==> config.mk <==
export PLATFORM = asap7
export DESIGN_NAME = dsp_simd2x_lane_unpack
export DESIGN_NICKNAME = d
export VERILOG_FILES = /design/src/rtl/dsp_simd2x_lane_unpack.sv
export SDC_FILE = /design/constraint.sdc
export NUM_CORES = 1
export LEC_CHECK = 0
export ABC_AREA = 1
export BUFFER_PORTS_ARGS = -buffer_cell BUFx4_ASAP7_75t_R
export CORE_MARGIN = 1.5
export CORE_UTILIZATION = 58
export CORNER = BC
export CTS_CLUSTER_DIAMETER = 8
export DETAILED_ROUTE_END_ITERATION = 8
export GPL_TIMING_DRIVEN = 0
export HOLD_SLACK_MARGIN = 15.0
export PLACE_DENSITY = 0.83
export RECOVER_POWER = 50
export SETUP_SLACK_MARGIN = 20.0
export SLEW_MARGIN = 20
export SYNTH_ARGS = -nofsm -noshare
export SYNTH_HDL_FRONTEND = slang
export SYNTH_SLANG_ARGS = --single-unit
==> constraint.sdc <==
# times in ps, capacitances in fF
create_clock -name clk -period 270 [get_ports clk]
set_input_delay 13.5 -clock clk [delete_from_list [all_inputs] [get_ports clk]]
set_output_delay 13.5 -clock clk [all_outputs]
set_load 0.5 [all_outputs]
==> src/rtl/dsp_simd2x_lane_unpack.sv <==
// Splits the packed 48-bit SIMD 2x DSP result into two signed lanes, then rounds,
// scales and clamps each lane to uint8. Also keeps saturating per-lane saturation counters.
module dsp_simd2x_lane_unpack #(
   parameter int LANE_SHIFT = 18,
   parameter int FRAC_BITS  = 7,
   parameter int CNT_W      = 16
) (
   input  logic             clk,
   input  logic             dsp_reset,
   input  logic             clken,
   input  logic             din_valid,
   input  logic [47:0]      din,
   input  logic             cnt_clear,
   output logic             dout_valid,
   output logic [7:0]       pix0,
   output logic [7:0]       pix1,
   output logic [3:0]       sat_flags,
   output logic [CNT_W-1:0] ovf_cnt0,
   output logic [CNT_W-1:0] ovf_cnt1,
   output logic [CNT_W-1:0] unf_cnt0,
   output logic [CNT_W-1:0] unf_cnt1
);
   localparam int L0W = LANE_SHIFT;
   localparam int L1W = 48 - LANE_SHIFT + 1;
   localparam int LW  = (L1W > L0W) ? L1W : L0W;
   localparam int RW  = LW + 1;
   localparam logic signed [RW-1:0] HALF    = RW'(2 ** (FRAC_BITS - 1));
   localparam logic signed [RW-1:0] PIX_MAX = RW'(255);

   logic [2:0]       valid_reg;
   logic [7:0]       pix_all [2];
   logic [1:0]       sat_all [2];
   logic [1:0]       sat_now [2];
   logic [CNT_W-1:0] cnt_all [4];

   always_ff @(posedge clk) begin
      if (dsp_reset)
         valid_reg <= '0;
      else if (clken)
         valid_reg <= {valid_reg[1:0], din_valid};
   end

   // Both lanes share one sign-extended width from S1 on, so S2/S3 are identical per lane.
   for (genvar gi = 0; gi < 2; gi++) begin : g_lane
      logic signed [LW-1:0] lane_next;
      logic signed [LW-1:0] lane_reg;
      logic signed [RW-1:0] sum;
      logic signed [RW-1:0] rnd_reg;
      logic                 unf;
      logic                 ovf;
      logic [7:0]           pix_reg;
      logic [1:0]           sat_reg;

      if (gi == 0) begin : g_l0
         assign lane_next = LW'($signed(din[L0W-1:0]));
      end else begin : g_l1
         // Lane 0's sign borrowed one from the upper field when the two were summed.
         assign lane_next = LW'($signed(din[47:LANE_SHIFT]))
                          + LW'($signed({1'b0, din[LANE_SHIFT-1]}));
      end

      assign sum = RW'(lane_reg) + HALF;
      assign unf = rnd_reg[RW-1];
      assign ovf = !unf && (rnd_reg > PIX_MAX);

      always_ff @(posedge clk) begin
         if (dsp_reset) begin
            lane_reg <= '0;
            rnd_reg  <= '0;
            pix_reg  <= '0;
            sat_reg  <= '0;
         end else if (clken) begin
            lane_reg <= lane_next;
            rnd_reg  <= sum >>> FRAC_BITS;
            pix_reg  <= unf ? 8'd0 : (ovf ? 8'd255 : rnd_reg[7:0]);
            sat_reg  <= {ovf, unf};
         end
      end

      assign pix_all[gi] = pix_reg;
      assign sat_all[gi] = sat_reg;
      assign sat_now[gi] = {ovf, unf};
   end

   // Counter gi tracks flag bit gi of sat_flags: unf0, ovf0, unf1, ovf1.
   for (genvar gi = 0; gi < 4; gi++) begin : g_cnt
      logic [CNT_W-1:0] cnt_reg;
      logic             hit;

      assign hit = valid_reg[1] && sat_now[gi / 2][gi % 2];

      always_ff @(posedge clk) begin
         if (dsp_reset || cnt_clear)
            cnt_reg <= '0;
         else if (clken && hit && (cnt_reg != '1))
            cnt_reg <= cnt_reg + CNT_W'(1);
      end

      assign cnt_all[gi] = cnt_reg;
   end

   assign dout_valid = valid_reg[2];
   assign pix0       = pix_all[0];
   assign pix1       = pix_all[1];
   assign sat_flags  = {sat_all[1], sat_all[0]};
   assign unf_cnt0   = cnt_all[0];
   assign ovf_cnt0   = cnt_all[1];
   assign unf_cnt1   = cnt_all[2];
   assign ovf_cnt1   = cnt_all[3];

endmodule

### Word-level counts from Yosys, hierarchy flattened

Cells that the tools add are included.

| cells by class | value |
|---|---|
| $add $sub $neg | 7 |
| $lt $le $gt $ge | 2 |
| eq/ne operators | 4 |
| mux-type cells | 4 |
| reductions and logical operators | 17 |

Operators by type and width:

| kind | number |
|---|---|
| $add 16x1->16 const B | 4 |
| $ne 16x16->1 const B | 4 |
| $add 31x8->32 const B | 1 |
| $mux 8 | 4 |
| $add 30x2->31 | 1 |
| $gt 25x9->1 const B | 1 |
| $add 18x8->19 const B | 1 |
| $logic_and 1x1->1 | 14 |
| $gt 12x9->1 const B | 1 |
| $logic_not 1->1 | 2 |
| $logic_or 1x1->1 | 1 |

| storage, ports and cells | value |
|---|---|
| flip-flop bits (word level) | 173 |
| output and inout port bits | 85 |
| word-level logic and storage cells | 47 |

### Logic depth before layout (Yosys ltp)

Gate-level depths: netlist of the first run.

| logic depth | value |
|---|---|
| depth in word-level cells | 5 |
| mapped depth | 10 |
| depth with buffers taken out | 10 |

### Worst setup path before layout of the first run

No wires, ideal clock.

| timing | value |
|---|---|
| path kind | reg2reg |
| start point | register g_cnt[0].cnt_reg[0], in the netlist unf_cnt0[0] |
| end point | register g_cnt[0].cnt_reg[5], in the netlist unf_cnt0[5] |
| library setup time | 14.9 ps |
| arrival time | 194.9 ps |
| data required time | 255.1 ps |
| setup slack | 60.2 ps |
| cell stages (with the launch flop) | 10 |
| buffers on the path | 0 |
| clock period less this slack | 209.8 ps |
| cell sequence | DFFHQNx1 -> NOR2x2 -> NAND2x2 -> NOR2x2 -> NAND2x2 -> INVx3 -> NAND2x2 -> OAI21x1 -> OAI21x1 -> AND2x4 |

| between the ends | value |
|---|---|
| cells in the longest elaborated chain, start to end | 2 |

RTL lines:

| item | line | text |
|---|---|---|
| from (decl) | 87 | `logic [CNT_W-1:0] cnt_reg;` |
| from (signal assigned) | 96 | `cnt_reg <= cnt_reg + CNT_W'(1);` |
| parallel branches: the longest is 2 deep, another holds $add 16x1->16 | -- |  |

Several ways; the timed one is not identified.
A chain may end at the register's enable or synchronous reset.

### Worst setup path in the final report of the first run

| timing | value |
|---|---|
| start point | register g_lane[1].lane_reg[7] |
| end point | register g_lane[1].rnd_reg[20] |

| between the ends | value |
|---|---|
| cells in the longest elaborated chain, start to end | 1 |

RTL lines:

| item | line | text |
|---|---|---|
| from (decl) | 46 | `logic signed [LW-1:0] lane_reg;` |
| from (signal assigned) | 73 | `lane_reg <= lane_next;` |
| $add 31x8->32 | 62 | `assign sum = RW'(lane_reg) + HALF;` |
| to (signal assigned) | 74 | `rnd_reg <= sum >>> FRAC_BITS;` |
| to (decl) | 48 | `logic signed [RW-1:0] rnd_reg;` |

No other way between the ends.

==> results.md, run 1 <==
* Number of buffers added to fix hold violations after cts at 164
* Type of the worst setup path: flop to flop
* Starting density of the core at 59.0%
* Yosys synthesis warning count at 1
* Ratio of routed vias to standard cells at 6.66
* Largest net degree at the start of global routing at 17
* Adder-cell share of the synthesized area at 0%
* VDD IR max at 4.93 mV
* CTS clock-pin slew for the worst setup and hold paths at 15 ps
* Sequential Power Share at 44.2%
* Number of antenna diodes at 0
* Port Buffers at 129
* GRT Resource Usage Total at 10.3%
* Root cell of the clock tree: BUFx4_ASAP7_75t_R
* CTS Buf Count at 17
* Via total after detailed routing at 10500
* Type of the most critical hold path: primary input to flop
* Part of the total power dissipated in the clock network at 39.6%
* Resized cells post-CTS at 0
* Initial detailed-routing violation count at 217
* Routed wire length at 2.88 mm
* Number of DRC violations after detailed routing at 0
* Critical path's largest stage delay at 46 ps
* Dominant combinational cell family by area after synthesis: simple AND/OR/NAND/NOR gates
* Worst slack on hold paths at 18.0 ps
* Gate count of the mapped netlist at 1136
* Synthesized Nets at 1189
* Clock Sink Count at 161
* Share of the yosys chip area belonging to registers at 33.3%
* Fraction of power spent switching nets at 26.1%
* Simple-Gate Fraction of Synth Area at 28.1%
* Avg Inst Size Synth at 0.124 µm²
* Synthesized-area fraction occupied by ao, oa, aoi and oai cells at 22.5%
* Final setup skew at 4.74 ps
* Period utilisation layout at 83.4%
* Total leakage power at 109 nW
* CP max FO at 6
* Sum of overflow across all layers after global routing at 0
* Instance area after placement at 158 µm²
* Buffers and inverters on the worst path at 2
* Cell area power density at 12600 nW/µm²
* Worst Setup End Kind: flop
* CTS tree: done
* Critical Path RT at 322 ps
* Synthesis-to-layout area growth at 23.9%
* Count of placed standard cells in the final layout, fillers left out at 1575
* Fin. Hold Viols at 0
* M2 Wirelength at 1.07 mm
* Count of maximum capacitance violations at 0
* RSZ-0062 raised after global routing: no
* Area enclosed by the die boundary at 346 µm²
* Startpoint type of the worst setup path: flop
* Setup bufs post-CTS at 0
* Via count of the first global-routing pass at 10100
* Net switching power of the design at 0.574 mW
* Comb power frac at 16.2%
* Yosys cell types at 36
* Outcome: finished clean
* Slew at the pin closest to its max-slew limit at 79.2 ps
* Post-synthesis instance area at 141 µm²
* Floorplan core area at 239 µm²
* DR WL/cell at 1.83 µm
* Max stage delay cell, worst path: DFFHQNx1_ASAP7_75t_R
* Achievable Freq at 4.44 GHz
* Cell family with the largest share of critical-path delay: simple AND/OR/NAND/NOR gates
* Xor and xnor area share after synthesis at 8.29%
* # nets final at 1501
* Ports at 138
* Width of the die at 18.6 µm
* Setup total negative slack at 0 ps
* Placer's final routability congestion estimate at 0.562
* Post-route antenna net violation count at 0
* Sum of net half-perimeters after detailed placement at 2.13 mm
* Count of TritonRoute iterations in the first routing pass at 5
* Shortest period the worst path allows at 225 ps
* Critical path, cell by cell: NOR2x1 > NAND2x1 > NOR2x1 > NAND2x2 > INVx1 > NAND2x1 > NOR2x1 > INVx1 > NAND2x1 > AOI21x1
* Share of layout cells above drive strength 1 at 40.5%
* Final Cell Area at 175 µm²
* Routed wl M3 at 1.52 mm
* Clock tree buffer depth at 2
* Number of core rows at 57
* #FFs+latches synth at 161
* Wire length of the first global-routing pass at 4.73 mm
* Relative slew slack at 75.3%
* Die outline height at 18.6 µm
* Internal power at 1.62 mW
* Placed insts at 1379
* Data arrival time at the worst-slack endpoint at 277 ps
* Final max-slew violation count at 0
* Clock latency of the later-clocked register in the worst-skew pair at 63 ps
* Number of setup violations in the final report at 0
* Routed M4 length at 212 µm
* Level count of the clock H-tree at 4
-- through the flow --
stage               setup WS (ps)  power [mW]  utilization, %
finish                       44.8        2.20            73.1
global route                 35.4        2.25            73.1
CTS                          49.7        2.20            73.2
detailed placement           44.7        1.30            65.9
global placement             45.1        1.30            65.9
floorplan                    60.2        1.22               -
-- final cells by class --
cell class / instances / area, µm²
inverters: 162 / 7.16
well taps: 114 / 3.32
clock inverters: 8 / 0.977
plain buffers: 43 / 3.65
multi-input cells: 770 / 83.1
flip-flops and latches: 161 / 46.9
fillers: 1170 / 64.4
repair buffers: 293 / 25.1
clock buffers: 24 / 4.65
-- synth_stat cells (all sizes together) --
| cell | instances | area, µm² |
|---|---|---|
| NAND2 | 170 | 15.9 |
| NAND3 | 11 | 1.90 |
| AO21 | 58 | 5.07 |
| DFFHQN | 161 | 46.9 |
| AOI221 | 8 | 1.63 |
| OA22 | 1 | 0.146 |
| OA211 | 6 | 0.700 |
| OR4 | 9 | 0.919 |
| AND4 | 25 | 2.55 |
| AND2 | 30 | 2.68 |
| INV | 162 | 7.32 |
| OAI21 | 22 | 2.57 |
| NOR3 | 7 | 1.12 |
| BUF | 43 | 3.69 |
| AOI211 | 2 | 0.350 |
| OR2 | 6 | 0.525 |
| AND3 | 25 | 2.22 |
| OR3 | 2 | 0.175 |
| XNOR2 | 12 | 1.92 |
| OA21 | 72 | 7.35 |
| AOI22 | 7 | 1.02 |
| OA31 | 1 | 0.219 |
| NOR2 | 126 | 11.7 |
| AOI21 | 109 | 12.7 |
| XOR2 | 61 | 9.78 |
-- tightest hold or removal path: stages --
cell	delay [ps]
BUFx2_ASAP7_75t_R	10
BUFx2_ASAP7_75t_R	12
BUFx4_ASAP7_75t_R	17
BUFx2_ASAP7_75t_R	13
OA21x2_ASAP7_75t_R	15
BUFx2_ASAP7_75t_R	12
-- power by group through the flow --
| stage | clock network [mW] | logic, mW | registers, mW |
|---|---|---|---|
| floorplan | 0 | 0.226 | 0.996 |
| global placement | 0 | 0.298 | 0.998 |
| detailed placement | 0 | 0.300 | 0.999 |
| CTS | 0.874 | 0.354 | 0.973 |
| global route | 0.903 | 0.371 | 0.974 |
| finish | 0.870 | 0.356 | 0.972 |
-- metal layers --
layer	track usage [%]	part of all wire, %	vias to the layer above
M4	2.33	7.4	92
M7	0	0	-
M2	22.3	37	5614
M3	22.5	53	506
M1	-	-	4270
M5	2.42	2.7	0
M6	0	0	0
-- kinds of logic (layout without fill, tap and decap cells) --
| family | after synthesis | after routing |
|---|---|---|
| DFF | 161 | 161 |
| AOI/OAI and AO/OA | 286 | 286 |
| xor gates and xnor gates | 73 | 73 |
| and+or+nand+nor | 411 | 411 |
| buffers and inverters | 205 | 530 |
-- path summary, 6_finish.rpt --
| kind | slack, ps | to | startpoint | cells after the start |
|---|---|---|---|---|
| worst max-delay path | 45 | g_lane[1].rnd_reg[20] | g_lane[1].lane_reg[7] | 10 |
| worst min-delay path | 18 | g_lane[0].lane_reg[12] | din[12] | 6 |
| worst max register to register | 45 | g_lane[1].rnd_reg[20] | g_lane[1].lane_reg[7] | 10 |
| worst min register to register | 40 | ovf_cnt0[10] | ovf_cnt0[10] | 1 |
-- placed cells by master (no fill, tap or decap), types with 7 or more instances in the layout --
cell	count
AOI21x1_ASAP7_75t_R	109
BUFx4_ASAP7_75t_R	130
XOR2x2_ASAP7_75t_R	61
DFFHQNx1_ASAP7_75t_R	161
AND4x1_ASAP7_75t_R	25
BUFx2_ASAP7_75t_R	202
OA21x2_ASAP7_75t_R	72
AOI22x1_ASAP7_75t_R	7
AND2x2_ASAP7_75t_R	29
AND3x1_ASAP7_75t_R	23
AO21x1_ASAP7_75t_R	58
BUFx10_ASAP7_75t_R	16
OAI21x1_ASAP7_75t_R	22
NAND3x1_ASAP7_75t_R	10
NAND2x2_ASAP7_75t_R	17
AOI221x1_ASAP7_75t_R	8
NOR3x1_ASAP7_75t_R	7
INVx1_ASAP7_75t_R	158
NOR2x2_ASAP7_75t_R	11
NOR2x1_ASAP7_75t_R	115
OR4x1_ASAP7_75t_R	9
NAND2x1_ASAP7_75t_R	153
XNOR2x2_ASAP7_75t_R	12
Power figures use the tool's default switching activity.
==> run 2: changes to the inputs <==
--- a/config.mk
+++ b/config.mk
@@ -5,16 +5,16 @@
 export SDC_FILE = /design/constraint.sdc
 export NUM_CORES = 1
 export LEC_CHECK = 0
-export ABC_AREA = 1
+export ABC_AREA = 0
 export BUFFER_PORTS_ARGS = -buffer_cell BUFx4_ASAP7_75t_R
 export CORE_MARGIN = 1.5
-export CORE_UTILIZATION = 58
+export CORE_UTILIZATION = 52
 export CORNER = BC
 export CTS_CLUSTER_DIAMETER = 8
 export DETAILED_ROUTE_END_ITERATION = 8
 export GPL_TIMING_DRIVEN = 0
 export HOLD_SLACK_MARGIN = 15.0
-export PLACE_DENSITY = 0.83
+export PLACE_DENSITY = 0.8
 export RECOVER_POWER = 50
 export SETUP_SLACK_MARGIN = 20.0
 export SLEW_MARGIN = 20
==> constraint.sdc (replaced) <==
# times in ps, capacitances in fF
create_clock -name clk -period 200 [get_ports clk]
set_input_delay 10 -clock clk [delete_from_list [all_inputs] [get_ports clk]]
set_output_delay 10 -clock clk [all_outputs]
set_load 0.5 [all_outputs]
==> run 2 against run 1 <==
The run now ends with negative setup slack unresolved. Routed wire length rose by 0.66%. Cell area fell by 5.8%. Worst setup slack got worse by 48 ps. Combinational power rose by 17%. Via count fell by 3.9%. Critical path type unchanged. Core utilization rose by 0.067 points. Non-clock buffer count rose by 87. Maximum frequency rose by 11%. Clock-buffer cell count did not move. Clock power rose by 48%. Die area fell by 4.2%. Critical path depth fell by 3. Critical endpoint is now g_lane[1].rnd_reg[23].
==> results.md, run 2 <==
* Setup total negative slack at -4.62 ps (-4.62 ps)
* #FFs+latches synth at 161 (unchanged)
* Synth async-reset ratio at 0% (unchanged)
* Gate count of the mapped netlist at 905 (-20%)
* R2R Setup Slk at -3 ps (-48 ps)
* Clock Sink Count at 161 (unchanged)
* Cell area power density at 18300 nW/µm² (+46%)
* Number of core rows at 55 (-3.5%)
* Level count of the clock H-tree at 4 (unchanged)
* M4 usage at 2.57% (+0.25 points)
* Post-route antenna net violation count at 0 (unchanged)
* Violated checks: negative setup slack
* Synthesis-to-layout area growth at 37.0%
* Root cell of the clock tree: BUFx4_ASAP7_75t_R
* VDD IR max at 6.91 mV (+40%)
* Die outline height at 18.2 µm (-2.1%)
* Worst hold path depth at 6 (unchanged)
* Port Buffers at 130 (+0.78%)
* Placer's final routability congestion estimate at 0.589 (+4.8%)
* Worst Setup End Kind: flop
* M3 Track Usage GR at 22.5% (+0.070 points)
* Post-synthesis instance area at 120 µm² (-15%)
* Final max-slew violation count at 0 (unchanged)
* Depth of the worst register-to-register path at 7 (-3)
* Clock latency of the later-clocked register in the worst-skew pair at 63 ps (about the same)
* Clock tree buffer depth at 2 (unchanged)
* Yosys synthesis warning count at 1 (unchanged)
* Internal power at 2.29 mW (+41%)
* Share of the synthesized area in the top cell type at 39.0% (+5.8 points)
* Period utilisation layout at 101% (+18 points)
* Yosys cell types at 35 (-2.8%)
* Type of the most critical hold path: primary input to flop
* GRT Resource Usage Total at 10.5% (+0.26 points)
* Ratio of routed vias to standard cells at 7.11 (+6.8%)
* Fin. Hold Viols at 0 (unchanged)
* Part of the total power dissipated in the clock network at 42.7% (+3.1 points)
* Final setup skew at 4.07 ps (-0.664 ps)
* Reg2reg start: g_lane[1].lane_reg[6]
* CTS clock-pin slew for the worst setup and hold paths at 14 ps (about the same)
* CTS tree: done
* CP max FO at 7 (+1)
* Sum of overflow across all layers after global routing at 0 (unchanged)
* Share of the yosys chip area belonging to registers at 39.0% (+5.8 points)
* Share of layout cells above drive strength 1 at 51.6% (+11 points)
* Multi-input combinational cell area at 66.6 µm² (-20%)
* Net switching power of the design at 0.728 mW (+27%)
* Most heavily used metal layer in global routing: M2
* Sum of net half-perimeters after detailed placement at 1.91 mm (-10%)
* Startpoint type of the worst setup path: flop
* Total leakage power at 114 nW (+4.4%)
* Count of TritonRoute iterations in the first routing pass at 4 (-1)
* Sequential cell area in the final layout at 47.2 µm² (+0.47%)
* Count of placed standard cells in the final layout, fillers left out at 1418 (-10%)
* Starting density of the core at 53.4% (-5.6 points)
* Number of setup violations in the final report at 2 (+2)
* Synth Flop Type: DFFHQNx1_ASAP7_75t_R
* Hold Crit Start: cnt_clear
* Avg Inst Size Synth at 0.133 µm² (+7.0%)
* Most common library cell in the layout ignoring fill and taps: BUFx2_ASAP7_75t_R
* Shortest period the worst path allows at 203 ps (-22.3 ps)
* Wire length of the first global-routing pass at 4.57 mm (-3.4%)
* Type of the worst setup path: flop to flop
* Synthesized Nets at 958 (-19%)
* Initial detailed-routing violation count at 205 (-5.5%)
* Comb power frac at 13.8% (-2.4 points)
* Post-route total power at 3.02 mW (+37%)
* M2 GRT Util at 23.3% (+0.99 points)
* Routed wire length at 2.90 mm (+0.66%)
* Via count of the first global-routing pass at 9416 (-7.2%)
* Number of DRC violations after detailed routing at 0 (unchanged)
* RSZ-0062 raised after global routing: yes
* Ports at 138 (unchanged)
* Floorplan core area at 225 µm² (-5.9%)
* Outcome: finished with violations
* Terminating pin of the worst hold path: ovf_cnt0[15]
* Cell accounting for the most synthesized area: DFFHQNx1_ASAP7_75t_R
* Largest net degree at the start of global routing at 17 (unchanged)
* Number of antenna diodes at 0 (unchanged)
* Most instantiated cells after synthesis: 161 x DFFHQNx1_ASAP7_75t_R, 103 x INVx1_ASAP7_75t_R, 54 x OA211x2_ASAP7_75t_R
* # nets final at 1349 (-10%)
* Relative slew slack at 83.2% (+7.9 points)
* DR WL/cell at 2.05 µm (+12%)
* Critical Path RT at 258 ps (-64 ps)
* Fraction of power spent switching nets at 24.1% (-2.0 points)
* Achievable Freq at 4.93 GHz (+11%)
* Sequential Power Share at 43.5% (-0.7 points)
* Slew at the pin closest to its max-slew limit at 53.8 ps (-25.4 ps)
* Final WS setup at -2.87 ps (-47.7 ps)
* Destination of the worst register-to-register timing path: g_lane[1].rnd_reg[23]
* Top post-synthesis cells by area: DFFHQNx1_ASAP7_75t_R 39%, OA211x2_ASAP7_75t_R 5.2%, XNOR2x2_ASAP7_75t_R 4.9%, OAI21x1_ASAP7_75t_R 3.9%, INVx1_ASAP7_75t_R 3.7%
* Area enclosed by the die boundary at 332 µm² (-4.2%)
* Top library cells by usage in the layout, fill and taps aside: 203 x BUFx2_ASAP7_75t_R, 146 x DFFHQNx1_ASAP7_75t_R, 131 x BUFx4_ASAP7_75t_R, 100 x INVx1_ASAP7_75t_R, 73 x BUFx3_ASAP7_75t_R
* Util after Layout at 73.1% (about the same)
* Count of maximum capacitance violations at 0 (unchanged)
* Via total after detailed routing at 10100 (-3.9%)
* Data arrival time at the worst-slack endpoint at 261 ps (-16 ps)
* Placed insts at 1145 (-17%)
* Width of the die at 18.2 µm (-2.1%)
* Filler instances at 1058 (-9.6%)
* CTS Buf Count at 17 (unchanged)
* Most frequent cell after synthesis: DFFHQNx1_ASAP7_75t_R
[run 2: cell types whose count changed in the layout (fill, tap and decap cells not counted), sizes merged, moves of 43 or more]
cell | before | now
OA21 | 72 | 17
XOR2 | 61 | 10
AOI21 | 109 | 37
OR3 | 2 | 45
INV | 169 | 109
BUF | 360 | 447
NOR2 | 126 | 44
NAND2 | 170 | 49
OA211 | 6 | 54
[run 2: power groups by stage]
| stage | registers (mW) | logic (mW) | clock network [mW] |
|---|---|---|---|
| 2_1_floorplan | 1.35 | 0.225 | 0 |
| 3_3_place_gp | 1.35 | 0.315 | 0 |
| 3_5_place_dp | 1.36 | 0.317 | 0 |
| 4_1_cts | 1.31 | 0.410 | 1.29 |
| 5_1_grt | 1.31 | 0.434 | 1.33 |
| 6_report | 1.31 | 0.417 | 1.29 |
[run 2: what timing repair did]
| item | CTS | global route |
|---|---|---|
| setup buffers | 67 | 21 |
| hold buffers | 151 | 0 |
| hold endpoints to repair | 101 | 0 |
| setup endpoints to repair | 71 | 65 |
| pin swaps | 35 | 49 |
| gates cloned | 2 | 1 |
| resized for setup | 30 | 21 |
[run 2: kinds of logic after synthesis]
logic type | count (synthesis) | share of synthesized area, %
compound gates | 232 | 22.9
flops | 161 | 39.0
buf+inv | 154 | 6.99
simple gates | 309 | 24.5
xor+xnor | 49 | 6.56
[run 2: layout make-up]
class                      instances  area share (%)
tap                              110            1.95
buffer                            51            2.60
clock inverter                     7           0.513
timing repair buffer             372            19.9
multi-input combinational        590            40.4
inverter                         103            2.77
clock buffer                      24            3.26
sequential                       161            28.6
[run 2: worst max-delay path by stage]
| stage | startpoint | to | slack [ps] | depth (start not counted) |
|---|---|---|---|---|
| after global placement | ovf_cnt1[5] | ovf_cnt1[8] | -17 | 6 |
| after CTS | g_lane[1].lane_reg[7] | g_lane[1].rnd_reg[22] | 0.5 | 6 |
| after floorplan | g_lane[1].lane_reg[6] | g_lane[1].rnd_reg[22] | -4 | 6 |
| final | g_lane[1].lane_reg[6] | g_lane[1].rnd_reg[23] | -3 | 7 |
| after detailed placement | ovf_cnt1[5] | ovf_cnt1[7] | -19 | 6 |
| after global routing | g_lane[1].lane_reg[6] | g_lane[1].rnd_reg[22] | -7 | 6 |
[run 2: metal layers]
metal	routed length [µm]	vias to the layer above	share of wire [%]
M7	0	-	0
M6	0	0	0
M5	74	0	2.6
M4	262	92	9.0
M3	1490	611	51
M2	1070	5419	37
M1	-	3955	-
[run 2: stage by stage]
stage | area [µm²] | hold slack [ps] | worst slack (ps)
global placement | 137 | 37.8 | -16.6
floorplan | 121 | 20.7 | -3.94
CTS | 162 | 15.0 | 0.531
global route | 165 | 16.6 | -6.98
detailed placement | 137 | 37.8 | -19.1
finish | 165 | 17.9 | -2.87
[run 2: critical path, stage by stage (launching register included)]
cell,delay [ps]
DFFHQNx2_ASAP7_75t_R,43
OR5x1_ASAP7_75t_R,40
BUFx6f_ASAP7_75t_R,18
BUFx6f_ASAP7_75t_R,13
OR4x1_ASAP7_75t_R,31
OR3x1_ASAP7_75t_R,23
AND3x1_ASAP7_75t_R,13
OA21x2_ASAP7_75t_R,16
==> run 3: changes to the inputs <==
--- a/config.mk
+++ b/config.mk
@@ -6,12 +6,12 @@
 export NUM_CORES = 1
 export LEC_CHECK = 0
 export ABC_AREA = 0
-export BUFFER_PORTS_ARGS = -buffer_cell BUFx4_ASAP7_75t_R
 export CORE_MARGIN = 1.5
-export CORE_UTILIZATION = 52
+export CORE_UTILIZATION = 57
 export CORNER = BC
 export CTS_CLUSTER_DIAMETER = 8
 export DETAILED_ROUTE_END_ITERATION = 8
+export DONT_BUFFER_PORTS = 1
 export GPL_TIMING_DRIVEN = 0
 export HOLD_SLACK_MARGIN = 15.0
 export PLACE_DENSITY = 0.8
==> constraint.sdc (replaced) <==
# times in ps, capacitances in fF
create_clock -name clk -period 200 [get_ports clk]
set_input_delay 20 -clock clk [delete_from_list [all_inputs] [get_ports clk]]
set_output_delay 20 -clock clk [all_outputs]
set_load 0.5 [all_outputs]
==> run 3 against run 2 <==
The flow still finishes with violations (negative setup slack). Critical path depth down 1. Clock skew up 0.63 ps. Non-clock buffer count down 99. Routed wire length up 3.0%. Power down 5.6%. Register-to-register slack about the same. Hold slack worse by 1.5 ps. First-iteration DRC count down 5.9%. Flip-flop and latch count unchanged. Core utilization up 0.50 points. Largest power group unchanged. Highest routed layer unchanged.
==> results.md, run 3 (synthesized netlist as in run 2, its figures left out) <==
* CP max FO at 8 (+1)
* RSZ-0062 raised after global routing: yes
* DR WL/cell at 2.27 µm (+11%)
* Total leakage power at 102 nW (-10%)
* Slew at the pin closest to its max-slew limit at 55.1 ps (+1.27 ps)
* Number of DRC violations after detailed routing at 0 (unchanged)
* Final max-slew violation count at 0 (unchanged)
* Clock Sink Count at 161 (unchanged)
* CTS clock-pin slew for the worst setup and hold paths at 14 ps (about the same)
* Root cell of the clock tree: BUFx4_ASAP7_75t_R
* Wire length of the first global-routing pass at 4.55 mm (-0.50%)
* Hold Crit Start: cnt_clear
* Via total after detailed routing at 9837 (-2.4%)
* Level count of the clock H-tree at 4 (unchanged)
* Width of the die at 17.5 µm (-3.8%)
* Ports at 138 (unchanged)
* Via count of the first global-routing pass at 8997 (-4.4%)
* Initial detailed-routing violation count at 193 (-5.9%)
* R2R Setup Slk at -3 ps (about the same)
* Die outline height at 17.5 µm (-3.8%)
* Floorplan core area at 207 µm² (-8.1%)
* Data arrival time at the worst-slack endpoint at 253 ps (-8 ps)
* Final setup skew at 4.70 ps (+0.627 ps)
* Violated checks: negative setup slack
* Count of maximum capacitance violations at 0 (unchanged)
* GRT Resource Usage Total at 11.4% (+0.89 points)
* Instance area after placement at 124 µm² (-9.6%)
* Critical Path RT at 250 ps (-8 ps)
* Destination of the worst register-to-register timing path: g_lane[1].rnd_reg[22]
* Routed wl M3 at 1.58 mm (+5.8%)
* Top library cells by usage in the layout, fill and taps aside: 239 x BUFx2_ASAP7_75t_R, 145 x DFFHQNx1_ASAP7_75t_R, 102 x INVx1_ASAP7_75t_R, 72 x BUFx3_ASAP7_75t_R, 54 x OA211x2_ASAP7_75t_R
* Shortest period the worst path allows at 203 ps (-0.271 ps)
* Synthesis-to-layout area growth at 26.8%
* Type of the worst setup path: flop to flop
* Outcome: finished with violations
* Count of TritonRoute iterations in the first routing pass at 4 (unchanged)
* Number of setup violations in the final report at 1 (-1)
* # nets final at 1250 (-7.3%)
* Number of core rows at 53 (-3.6%)
* Sum of overflow across all layers after global routing at 0 (unchanged)
* Depth of the worst register-to-register path at 6 (-1)
* Relative slew slack at 82.8% (-0.40 points)
* Share of layout cells above drive strength 1 at 47.9% (-3.8 points)
* Final Cell Area at 153 µm² (-7.5%)
* Period utilisation layout at 101% (-0.14 points)
* Startpoint type of the worst setup path: flop
* Sum of net half-perimeters after detailed placement at 1.86 mm (-2.3%)
* Filler instances at 912 (-14%)
* Port Buffers at 0 (-100%)
* CTS Buf Count at 17 (unchanged)
* Worst Setup End Kind: flop
* Number of antenna diodes at 0 (unchanged)
* Routed wire length at 2.99 mm (+3.0%)
* Area enclosed by the die boundary at 307 µm² (-7.4%)
* Type of the most critical hold path: primary input to flop
* CTS tree: done
* Placer's final routability congestion estimate at 0.581 (-1.4%)
* Setup total negative slack at -2.60 ps (+2.02 ps)
* VDD IR max at 7.53 mV (+9.0%)
* Cell area power density at 18700 nW/µm² (+2.0%)
* Post-route total power at 2.85 mW (-5.6%)
* Terminating pin of the worst hold path: ovf_cnt1[5]
* Worst hold path depth at 5 (-1)
* Most common library cell in the layout ignoring fill and taps: BUFx2_ASAP7_75t_R
* Post-route antenna net violation count at 0 (unchanged)
* Final WS setup at -2.60 ps (+0.271 ps)
* Routed M4 length at 299 µm (+14%)
* Largest net degree at the start of global routing at 17 (unchanged)
* Ratio of routed vias to standard cells at 7.47 (+5.2%)
* Achievable Freq at 4.94 GHz (+0.13%)
* Starting density of the core at 58.1% (+4.7 points)
* Fin. Hold Viols at 0 (unchanged)
* Clock tree buffer depth at 2 (unchanged)
* Clock latency of the later-clocked register in the worst-skew pair at 63 ps (about the same)
* Reg2reg start: g_lane[1].lane_reg[8]
* M2 Wirelength at 1.02 mm (-4.5%)
-- run 3: layer usage --
metal	up-vias	track usage, %	share of wire (%)
M7	-	0	0
M6	0	0	0
M5	0	2.81	2.8
M4	84	3.18	10
M3	679	25.4	53
M2	5313	23.6	34
M1	3761	-	-
-- run 3: cell type report --
cell class	count	area, µm²	share of cell area [%]
Multi-Input combinational cell	590	66.6	43.7
Sequential cell	161	47.2	30.9
Timing Repair Buffer	273	21.5	14.1
Clock buffer	24	4.53	2.97
Inverter	103	4.52	2.96
Buffer	51	4.23	2.77
Tap cell	106	3.09	2.03
Clock inverter	8	0.802	0.526
-- run 3: worst max-delay path by stage --
| stage | startpoint | end | slack (ps) | depth (start not counted) |
|---|---|---|---|---|
| finish | g_lane[1].lane_reg[8] | g_lane[1].rnd_reg[22] | -3 | 6 |
| global route | g_lane[1].lane_reg[8] | g_lane[1].rnd_reg[22] | -5 | 6 |
| CTS | g_lane[1].lane_reg[8] | g_lane[1].rnd_reg[22] | -7 | 6 |
| detailed placement | ovf_cnt1[5] | ovf_cnt1[7] | -17 | 6 |
| global placement | ovf_cnt1[5] | ovf_cnt1[7] | -15 | 6 |
| floorplan | g_lane[1].lane_reg[6] | g_lane[1].rnd_reg[22] | -4 | 6 |
-- run 3: metrics by stage --
step,hold WS [ps],worst slack [ps],cells,utilization (%)
final,16.4,-2.60,1316,73.6
after global routing,15.5,-5.09,1316,73.6
after CTS,15.1,-6.71,1284,72.1
after detailed placement,30.9,-16.7,1011,59.9
after global placement,30.8,-15.4,1011,59.9
after floorplan,30.7,-3.94,905,-
-- run 3: worst max-delay path: stages (launching register included) --
cell and delay (ps):
DFFHQNx1_ASAP7_75t_R 46, OR5x1_ASAP7_75t_R 37, BUFx6f_ASAP7_75t_R 18, OR5x1_ASAP7_75t_R 32, OR3x1_ASAP7_75t_R 27, XNOR2x1_ASAP7_75t_R 19
OAI21x1_ASAP7_75t_R 9
-- run 3: repair_timing --
action	4_1_cts	5_1_grt
setup buffers	65	30
endpoints found under the hold margin	110	1
cloned	2	1
pin swaps	50	46
endpoints found under the setup margin	72	74
hold buffers	174	1
resized for setup	33	19
-- run 3: power breakdown --
group | leakage [nW] | total [mW] | internal, mW | switching (mW)
clock network | 4.88 | 1.16 | 0.649 | 0.506
logic | 70.3 | 0.380 | 0.199 | 0.181
registers | 26.9 | 1.31 | 1.27 | 0.0403
total | 102 | 2.85 | 2.12 | 0.728
